<file path="src/rtl/chi_slice_stage.sv">
// rtl/chi_slice_stage.sv - Keccak chi step over the 64 slices of a round state
// Streams slices from the source memory and writes chi(slice) one cycle later.
module chi_slice_stage #(
  parameter int N_SLICES = 64,
  parameter int ADDR_W   = 6,
  parameter int SLICE_W  = 25
) (
  input  logic               clk,
  input  logic               rst,
  input  logic               start,
  output logic               rd_en,
  output logic [ADDR_W-1:0]  rd_addr,
  input  logic [SLICE_W-1:0] rd_data,
  output logic               wr_en,
  output logic [ADDR_W-1:0]  wr_addr,
  output logic [SLICE_W-1:0] wr_data,
  output logic               busy,
  output logic               ready
);

  typedef enum logic [2:0] {
    S_IDLE,
    S_WAIT,
    S_RUN,
    S_DRAIN,
    S_DONE
  } state_t;

  localparam logic [ADDR_W-1:0] LAST = ADDR_W'(N_SLICES - 1);

  state_t             state, state_nx;
  logic [ADDR_W-1:0]  cnt;
  logic               wr_en_q;
  logic [ADDR_W-1:0]  wr_addr_q;

  // Row-wise chi on a 5x5 plane, bit index 5*y + x.
  function automatic logic [SLICE_W-1:0] chi(input logic [SLICE_W-1:0] s);
    logic [SLICE_W-1:0] r;
    r = '0;
    for (int y = 0; y < 5; y++) begin
      for (int x = 0; x < 5; x++) begin
        r[5*y + x] = s[5*y + x] ^ (~s[5*y + (x + 1) % 5] & s[5*y + (x + 2) % 5]);
      end
    end
    return r;
  endfunction

  always_ff @(posedge clk) begin
    if (!rst) begin
      state     <= S_IDLE;
      cnt       <= '0;
      wr_en_q   <= 1'b0;
      wr_addr_q <= '0;
    end else begin
      state     <= state_nx;
      wr_en_q   <= rd_en;
      wr_addr_q <= rd_addr;
      if (state == S_WAIT)
        cnt <= '0;
      else if (state == S_RUN)
        cnt <= cnt + 1'b1;
    end
  end

  always_comb begin
    state_nx = state;
    rd_en    = 1'b0;
    rd_addr  = '0;
    busy     = 1'b0;
    ready    = 1'b0;
    case (state)
      S_IDLE: begin
        if (start) state_nx = S_WAIT;
      end
      S_WAIT: begin
        busy = 1'b1;
        if (!start) state_nx = S_RUN;
      end
      S_RUN: begin
        busy    = 1'b1;
        rd_en   = 1'b1;
        rd_addr = cnt;
        if (cnt == LAST) state_nx = S_DRAIN;
      end
      S_DRAIN: begin
        busy     = 1'b1;
        state_nx = S_DONE;
      end
      S_DONE: begin
        busy     = 1'b1;
        ready    = 1'b1;
        state_nx = S_IDLE;
      end
      default: state_nx = S_IDLE;
    endcase
  end

  // rd_data is only meaningful the cycle after a read, so gate it with wr_en.
  assign wr_en   = wr_en_q;
  assign wr_addr = wr_addr_q;
  assign wr_data = wr_en_q ? chi(rd_data) : '0;

endmodule

</file>
<file path="config.mk">
export PLATFORM = asap7
export DESIGN_NAME = chi_slice_stage
export DESIGN_NICKNAME = d
export VERILOG_FILES = /design/src/rtl/chi_slice_stage.sv
export SDC_FILE = /design/constraint.sdc
export NUM_CORES = 1
export LEC_CHECK = 0
export BUFFER_PORTS_ARGS = -buffer_cell BUFx2_ASAP7_75t_R
export CORE_AREA = 1.2 1.2 6.1 11
export CORNER = BC
export DETAILED_ROUTE_END_ITERATION = 10
export DIE_AREA = 0 0 7.3 12.2
export GPL_TIMING_DRIVEN = 0
export PLACE_DENSITY = 0.82
export SLEW_MARGIN = 20
export SYNTH_ARGS = -nofsm -noshare
export SYNTH_HDL_FRONTEND = slang
export SYNTH_SLANG_ARGS = --single-unit
</file>
<file path="constraint.sdc">
# times in ps, capacitances in fF
create_clock -name clk -period 330 [get_ports clk]
set_input_delay 33 -clock clk [delete_from_list [all_inputs] [get_ports clk]]
set_output_delay 33 -clock clk [all_outputs]
set_load 2 [all_outputs]
</file>
==> impl_metrics.tcl, run 1 <==
set metrics [dict create \
    status "complete, no violations" \
    ys_seq_elements 16 \
    max_cap_violations 0 \
    initial_utilization 0.415 \
    dp_hpwl_um 386 \
    cts.clk_slew.worst_paths_ps 21 \
    gp_congestion 0.519 \
    grt.busiest_layer "M3" \
    synth_warnings 1 \
    place_area_um2 25.9 \
    slew-limit-headroom 0.869 \
    ys_seq_area_frac 0.247 \
    n_fill_cell 273 \
    synth_cells 184 \
    start_kind "flop" \
    grt_use_m3 0.133 \
    clock-root-buffer "BUFx2" \
    cts_inserted_buffers 3 \
    nets 285 \
    fp-row-count 35 \
    synthFlopType "DFFHQNx1" \
    whs_ps 12.1 \
    htreeDepth 1 \
    grt_pass1_wl_um 700 \
    p_leak_nw 17.2 \
    m2_usage 0.106 \
    vias 1760 \
    drv_slew 0 \
    cts_tree "built" \
    avgRoutedWirePerCell_um 1.34 \
    period_needed_ps 213 \
    finalSetupTns_ps 0 \
    antenna-diode-count 0 \
    skew_ps 2.25 \
    io-pin-count 69 \
    post-route-period-util 0.646 \
    hold_viol_final 0 \
    area_delta_synth_final_pct 38.9 \
    grt_usage 0.0586 \
    syn_area_um2 18.9 \
    worstPathRequired_ps 297 \
    ir_worst_vdd_uv 1960 \
    finalWirelength_um 437 \
    synth_cell_types 23 \
    clkSinkCount 16 \
    finalInstanceArea_um2 26.2 \
    hold_path_class "input pin to flop" \
    portBuffers 68 \
    drive_above_1_share 0.555 \
    m4_usage 0.0159 \
    fp.dieW_um 7.30 \
    rsz0062_at_grt "no" \
    holdBufCountCts 0 \
    path_max_fanout 10 \
    viasPerCell 5.40 \
    arrival_ps 180 \
    grt_max_degree 11 \
    detail_route.drc_violations 0 \
    setup_violations 0 \
    synth_nets 212 \
    worstSkewPairLatency_ps 32 \
    end_kind "output port" \
    fmax_mhz 4690 \
    power.density_nw_per_um2 6330 \
    post_cts_resized 0 \
    coreArea_um2 45.4 \
    post-cts-setup-buffers 0 \
    ys_async_sr_fraction 0 \
    avgSynthCellArea_um2 0.102 \
    worst-setup-path-type "flop to output port" \
    grt_pass1_vias 1741 \
    grt_overflow 0 \
    worst_slew_pin_slew_ps 42.0 \
    dieArea_um2 89.1 \
    firstDrtPassIters 5 \
    postRouteAntennaNets 0 \
    cts_buffer_depth 2 \
    dr.first_iter.drc_count 14 \
    die_y_um 12.2 \
]
-- layer usage --
| metal | vias up | wire length [um] | share of wire |
|---|---|---|---|
| M6 | 0 | 0 | 0 |
| M5 | 0 | 27 | 0.062 |
| M7 | - | 0 | 0 |
| M4 | 32 | 48 | 0.11 |
| M3 | 98 | 227 | 0.52 |
| M1 | 757 | - | - |
| M2 | 873 | 134 | 0.31 |
-- sequential cells by signal, summed over array words and instances, names as in the netlist --
name     cells
cnt          6
wr_addr      6
state        3
wr_en        1
-- path summary, 6_finish.rpt --
path	startpoint	to	slack, ps	cells past startpoint
max	state[0]	rd_addr[0]	117	6
min	rst	state[0]	12	2
max reg2reg	cnt[1]	cnt[3]	158	4
min reg2reg	state[2]	state[0]	48	1
-- layout by cell type, fill, tap and decap left out --
cell type	instances
AND4x1	1
OA211x2	2
XOR2x2	1
BUFx3	2
AND3x1	33
OR5x1	1
OR4x1	3
INVx1	41
DFFHQNx1	16
AND3x2	1
OA21x2	51
OAI22x1	1
OR2x6	1
OAI21x1	3
BUFx2	75
NOR2x1	9
BUFx6f	1
AND2x2	5
BUFx4f	1
AO21x1	1
NAND2x1	1
XNOR2x2	1
OR3x1	4
OR2x2	1
-- kinds of logic (layout without fill, tap and decap cells) --
group | after synthesis | count (layout) | synth area share
buffers and inverters | 48 | 120 | 0.128
AND/OR/NAND/NOR | 60 | 60 | 0.288
XOR/XNOR | 2 | 2 | 0.0170
AO/OA/AOI/OAI | 58 | 58 | 0.319
flip-flops | 16 | 16 | 0.247
-- worst max-delay path, cell delays in order, from the launching register on --
cell      delay (ps)
DFFHQNx1          38
BUFx3             19
INVx1             17
OR3x1             23
BUFx3             22
NOR2x1             9
BUFx2             16
-- synthesized netlist by cell type, drive strengths merged (2+ instances only) --
cell type  instances  area, um2
NOR2               9      0.787
OA211              2      0.233
OA21              51       5.21
AND2               5      0.437
OR3                4      0.350
OR2                2      0.262
INV               41       1.79
DFFHQN            16       4.67
AND3              34       2.99
OR4                3      0.306
BUF                7      0.612
OAI21              3      0.350
-- report_power, final --
group / switching [W] / internal (W)
Sequential: 0.000000658 / 0.0000737
Clock: 0.0000236 / 0.0000196
Combinational: 0.0000236 / 0.0000247
-- cell type report --
type                    instances  area, um2  share of cell area
multi-input cells             120       11.8               0.450
repair buffers                 68       4.96               0.189
clock buffers                   4      0.335              0.0128
inverters                      41       1.79              0.0685
plain buffers                   7      0.612              0.0234
flip-flops and latches         16       4.67               0.178
well taps                      70       2.04              0.0780
-- stage by stage --
stage / utilization / cells / power, W / setup slack (ps)
after detailed placement: 0.569 / 322 / 0.000126 / 155
after global placement: 0.569 / 322 / 0.000125 / 156
final: 0.577 / 326 / 0.000166 / 117
after floorplan: - / 184 / 0.000108 / 161
after CTS: 0.577 / 326 / 0.000166 / 118
after global routing: 0.577 / 326 / 0.000170 / 110
No activity file was read; power rests on OpenSTA's default activity.
==> inputs of run 2 (changes only) <==
--- a/config.mk
+++ b/config.mk
@@ -5,13 +5,14 @@
 export SDC_FILE = /design/constraint.sdc
 export NUM_CORES = 1
 export LEC_CHECK = 0
+export ABC_AREA = 1
 export BUFFER_PORTS_ARGS = -buffer_cell BUFx2_ASAP7_75t_R
-export CORE_AREA = 1.2 1.2 6.1 11
+export CORE_AREA = 1.2 1.2 6.2 11.2
 export CORNER = BC
 export DETAILED_ROUTE_END_ITERATION = 10
-export DIE_AREA = 0 0 7.3 12.2
+export DIE_AREA = 0 0 7.4 12.4
 export GPL_TIMING_DRIVEN = 0
-export PLACE_DENSITY = 0.82
+export PLACE_DENSITY = 0.84
 export SLEW_MARGIN = 20
 export SYNTH_ARGS = -nofsm -noshare
 export SYNTH_HDL_FRONTEND = slang
==> constraint.sdc (replaced) <==
# times in ps, capacitances in fF
create_clock -name clk -period 172 [get_ports clk]
set_input_delay 17.2 -clock clk [delete_from_list [all_inputs] [get_ports clk]]
set_output_delay 17.2 -clock clk [all_outputs]
set_load 2 [all_outputs]
==> run 2 against run 1 <==
  * The flow now finishes with violations (setup timing)
  * Global-route usage up 0.74 points
  * Design area increased by 10%
  * Sequential cell count stayed put
  * Clock skew up 1.2 ps
  * Clock power grew 100%
  * Core utilization increased by 2.6 points
  * Critical endpoint is now busy
  * Highest routed layer unchanged
==> impl_metrics.tcl, run 2 <==
set metrics [dict create \
    grt_pass1_wl_um 801 \
    detail_route.drc_violations 0 \
    synth.most_common_cell "OA21x2" \
    period_needed_ps 186 \
    initial_utilization 0.413 \
    slew-limit-headroom 0.860 \
    dr.first_iter.drc_count 6 \
    yosys-top-cells-count "54 x OA21x2, 44 x INVx1, 32 x AND3x1, 16 x DFFHQNx1, 12 x NOR2x1" \
    synth_area_leader_cell "OA21x2" \
    power.total_w 0.000413 \
    skew_ps 3.42 \
    grt_usage 0.0660 \
    area_delta_synth_final_pct 45.9 \
    reg2reg_depth 6 \
    multiInputGateArea_um2 12.9 \
    holdBufCountCts 0 \
    end_kind "output port" \
    setup_violations 7 \
    grt_pass1_vias 1994 \
    p_int_w 0.000268 \
    ff2ff_setup_slack_ps 16 \
    min_path_cells 2 \
    power.share.switching 0.350 \
    dp_hpwl_um 411 \
    synth_cells 196 \
    fmax_mhz 5370 \
    start_kind "flop" \
    path_max_fanout 4 \
    cts_buffer_depth 2 \
    fin_ws_ps -14.3 \
    hp-start "rst" \
    avgRoutedWirePerCell_um 1.46 \
    status "complete, but fails checks" \
    worst-setup-path-type "flop to output port" \
    rr_endpoint "cnt[1]" \
    post-route-period-util 1.08 \
    viasPerCell 5.44 \
    pwr-share-seq 0.373 \
    antenna-diode-count 0 \
    violations "setup timing" \
    worstSkewPairLatency_ps 34 \
    io-pin-count 69 \
    avgSynthCellArea_um2 0.101 \
    gp_congestion 0.504 \
    synth_nets 224 \
    synth_warnings 1 \
    final_common_cell "BUFx2" \
    ys_async_sr_fraction 0 \
    synthFlopType "DFFHQNx1" \
    clock-root-buffer "BUFx2" \
    hold_viol_final 0 \
    whs_endpoint "state[1]" \
    fp-row-count 36 \
    synth_cell_types 20 \
    ys_seq_area_frac 0.236 \
    portBuffers 67 \
    htreeDepth 1 \
    dpl_worst_slack_ps 9.29 \
    p_leak_nw 20.0 \
    cts.clk_slew.worst_paths_ps 24 \
    drive_above_1_share 0.578 \
    clkSinkCount 16 \
    fp.dieW_um 7.40 \
    arrival_ps 169 \
    max_cap_violations 0 \
    vias 1897 \
    die_y_um 12.4 \
    dieArea_um2 91.8 \
    register_area_um2 4.71 \
    cts_tree "built" \
    ir_worst_vdd_uv 4910 \
    synth_area_leaders "OA21x2 28%, DFFHQNx1 24%, AND3x1 14%" \
    grt_max_degree 11 \
    combPwrFrac 0.418 \
    finalWirelength_um 510 \
    syn_area_um2 19.7 \
    nets 306 \
    hold_path_class "input pin to flop" \
    ys_seq_elements 16 \
    postRouteAntennaNets 0 \
    r2r-start "state[2]" \
    drv_slew 0 \
    worst_slew_pin_slew_ps 44.8 \
    rsz0062_at_grt "yes" \
    layout_common_cells "64 x BUFx2, 54 x OA21x2, 42 x INVx1" \
    worstPathRequired_ps 155 \
    grt_overflow 0 \
    cts_inserted_buffers 3 \
    power.density_nw_per_um2 14300 \
    n_fill_cell 271 \
    synth_top_area_frac 0.279 \
    p_clk_frac 0.209 \
    coreArea_um2 47.8 \
    switching_power_w 0.000144 \
    firstDrtPassIters 2 \
]
run 2: changes by cell type after synthesis, sizes merged, moves of 3 or more:
cell	delta
INV	+5
NAND2	+11
NOR2	+4
OA21	+3
OAI21	+4
OR3	-3
OR4	-3
run 2: what timing repair did:
item                                    4_1_cts  5_1_grt
endpoints found under the setup margin        8       27
pin swaps                                     2        2
setup buffers                                 7        3
resized for setup                             9       18
run 2: routing by layer:
metal	share of wire	wire length, um	track usage
M2	0.29	150	0.107
M3	0.56	284	0.163
M4	0.11	56	0.0224
M5	0.037	19	0.0203
M6	0	0	0
M7	0	0	0
run 2: worst max-delay path, cell delays in order (launching register included):
cell	delay, ps
DFFHQNx2	49
BUFx3	19
INVx1	11
NOR2x1	16
OR3x1	24
BUFx3	15
run 2: layout make-up:
class | count | area share
Clock buffer | 4 | 0.0116
Buffer | 5 | 0.0167
Inverter | 46 | 0.0729
Timing Repair Buffer | 77 | 0.214
Tap cell | 72 | 0.0729
Multi-Input combinational cell | 129 | 0.449
Sequential cell | 16 | 0.164
run 2: worst max path at each step:
stage / end / from / cells after the start
after global placement: busy / state[0] / 5
after floorplan: busy / state[0] / 4
after CTS: busy / state[0] / 5
final: busy / state[2] / 5
after global routing: busy / state[2] / 5
after detailed placement: busy / state[0] / 5
run 2: cells by family after synthesis:
logic type | share of synthesized area
and+or+nand+nor | 0.294
buffers and inverters | 0.127
AOI/OAI and AO/OA | 0.343
DFF | 0.236
run 2: metrics by stage:
stage	TNS, ps	utilization	instance area (um2)	hold slack, ps	std cells
2_1_floorplan	0	-	19.7	29.8	196
3_3_place_gp	0	0.560	26.7	43.2	335
3_5_place_dp	0	0.560	26.7	43.4	335
4_1_cts	-49.1	0.584	27.9	5.74	346
5_1_grt	-82.1	0.603	28.8	6.27	349
6_report	-56.3	0.603	28.8	6.08	349
run 2: power by group through the flow:
stage	clock [W]	sequential, W	combinational, W
after floorplan	0	0.000160	0.000111
after global placement	0	0.000161	0.000152
after detailed placement	0	0.000161	0.000153
after CTS	0.0000851	0.000154	0.000167
after global routing	0.0000882	0.000154	0.000179
final	0.0000862	0.000154	0.000172
==> inputs of run 3 (changes only) <==
--- a/config.mk
+++ b/config.mk
@@ -12,7 +12,8 @@
 export DETAILED_ROUTE_END_ITERATION = 10
 export DIE_AREA = 0 0 7.4 12.4
 export GPL_TIMING_DRIVEN = 0
-export PLACE_DENSITY = 0.84
+export PLACE_DENSITY = 0.81
+export SKIP_CTS_REPAIR_TIMING = 1
 export SLEW_MARGIN = 20
 export SYNTH_ARGS = -nofsm -noshare
 export SYNTH_HDL_FRONTEND = slang
==> constraint.sdc (replaced) <==
# times in ps, capacitances in fF
create_clock -name clk -period 200 [get_ports clk]
set_input_delay 20 -clock clk [delete_from_list [all_inputs] [get_ports clk]]
set_output_delay 20 -clock clk [all_outputs]
set_load 2 [all_outputs]
==> run 3 against run 2 <==
  * The flow now finishes without violations
  * Critical path depth stayed put
  * Die area stayed put
  * Via count is 4.3% lower
  * Non-clock buffer count is 5 lower
  * Largest power group unchanged
  * Clock-buffer cell count is 1 lower
  * Sequential cell count stayed put
  * Setup slack better by 20 ps
  * Largest cell class unchanged
  * Critical path type unchanged
==> impl_metrics.tcl, run 3 (synthesis gave the netlist of run 2 again) <==
set metrics [dict create \
    power.total_w 0.000328 \
    fp-row-count 36 \
    coreArea_um2 47.8 \
    power.density_nw_per_um2 12000 \
    gp_congestion 0.471 \
    dieArea_um2 91.8 \
    clkSinkCount 16 \
    start_kind "flop" \
    dp_hpwl_um 400 \
    utilization 0.574 \
    period_needed_ps 195 \
    whs_endpoint "state[1]" \
    dr.first_iter.drc_count 3 \
    drive_above_1_share 0.546 \
    r2r-start "state[2]" \
    skew_ps 1.87 \
    hold_path_class "input pin to flop" \
    cts_inserted_buffers 3 \
    grt_pass1_wl_um 725 \
    cts_buffer_depth 2 \
    whs_ps 9.59 \
    grt_max_degree 11 \
    grt_usage 0.0595 \
    min_path_cells 2 \
    drv_slew 0 \
    initial_utilization 0.413 \
    cts.clk_slew.worst_paths_ps 19 \
    antenna-diode-count 0 \
    rr_endpoint "state[0]" \
    worst_slew_pin_slew_ps 45.3 \
    cp_slowest_cell "DFFHQNx2" \
    reg2reg_depth 7 \
    clock-root-buffer "BUFx2" \
    path_max_fanout 8 \
    end_kind "output port" \
    crit_path_cell_trace "NAND2x2, NOR2x2, BUFx6f, OR3x1, BUFx2" \
    finalWirelength_um 451 \
    avgRoutedWirePerCell_um 1.31 \
    viasPerCell 5.29 \
    max_cap_violations 0 \
    worst-setup-path-type "flop to output port" \
    worstSkewPairLatency_ps 31 \
    layout_common_cells "73 x BUFx2, 54 x OA21x2, 44 x INVx1" \
    area_delta_synth_final_pct 38.9 \
    ir_worst_vdd_uv 3080 \
    grt_pass1_vias 1854 \
    status "complete, no violations" \
    io-pin-count 69 \
    instances_no_fill 343 \
    fin_ws_ps 5.27 \
    worstPathRequired_ps 180 \
    die_y_um 12.4 \
    final_common_cell "BUFx2" \
    setup_violations 0 \
    fp.dieW_um 7.40 \
    vias 1816 \
    nets 301 \
    cts_tree "built" \
    ff2ff_setup_slack_ps 45 \
    arrival_ps 175 \
    firstDrtPassIters 2 \
    post-place-cells 335 \
    portBuffers 67 \
    p_leak_nw 17.9 \
    detail_route.drc_violations 0 \
    grt_overflow 0 \
    max_stage_delay_ps 52 \
    htreeDepth 1 \
    dpl_worst_slack_ps 35.3 \
    hp-start "rst" \
    hold_viol_final 0 \
    slew-limit-headroom 0.858 \
    post-route-period-util 0.974 \
    fmax_mhz 5140 \
    postRouteAntennaNets 0 \
]
==> run 3: metal layers <==
layer  track usage  routed length (um)  share of wire  vias to the layer above
M7               0                   0              0                        -
M6               0                   0              0                        0
M5          0.0240                  25          0.055                        0
M4          0.0209                  47           0.10                       35
M3           0.146                 244           0.54                       93
M2          0.0920                 134           0.30                      903
M1               -                   -              -                      785
==> run 3: final cells by class <==
type | instances | area, um2
Timing Repair Buffer | 72 | 5.32
Fill cell | 309 | 20.4
Sequential cell | 16 | 4.69
Tap cell | 72 | 2.10
Clock buffer | 3 | 0.219
Buffer | 5 | 0.452
Multi-Input combinational cell | 129 | 12.6
Inverter | 46 | 2.06
==> run 3: worst max-delay path: cells and delay by family, from the launching register on <==
family / cells / cell delay [ps]
and+or+nand+nor: 3 / 53
buffers and inverters: 2 / 36
DFF: 1 / 52
==> run 3: power by group <==
part | switching (W) | leakage, nW | internal [W] | total [W]
combinational | 0.0000726 | 15.0 | 0.0000676 | 0.000140
clock | 0.0000351 | 0.130 | 0.0000205 | 0.0000555
sequential | 0.00000546 | 2.72 | 0.000127 | 0.000133
total | 0.000113 | 17.9 | 0.000215 | 0.000328
==> run 3: worst max-delay path by stage <==
stage,startpoint,to,slack [ps],cells after the start
6_report,state[2],busy,5,5
5_1_grt,state[2],busy,-0.4,5
4_1_cts,state[0],busy,-2,5
3_5_place_dp,state[0],busy,35,5
3_3_place_gp,state[0],busy,36,5
2_1_floorplan,state[0],busy,52,4
==> run 3: stage by stage <==
step                      TNS (ps)  cell area (um2)
after detailed placement         0             26.7
after global placement           0             26.7
after CTS                    -2.03             26.9
final                            0             27.4
after global routing        -0.418             27.4
after floorplan                  0             19.7
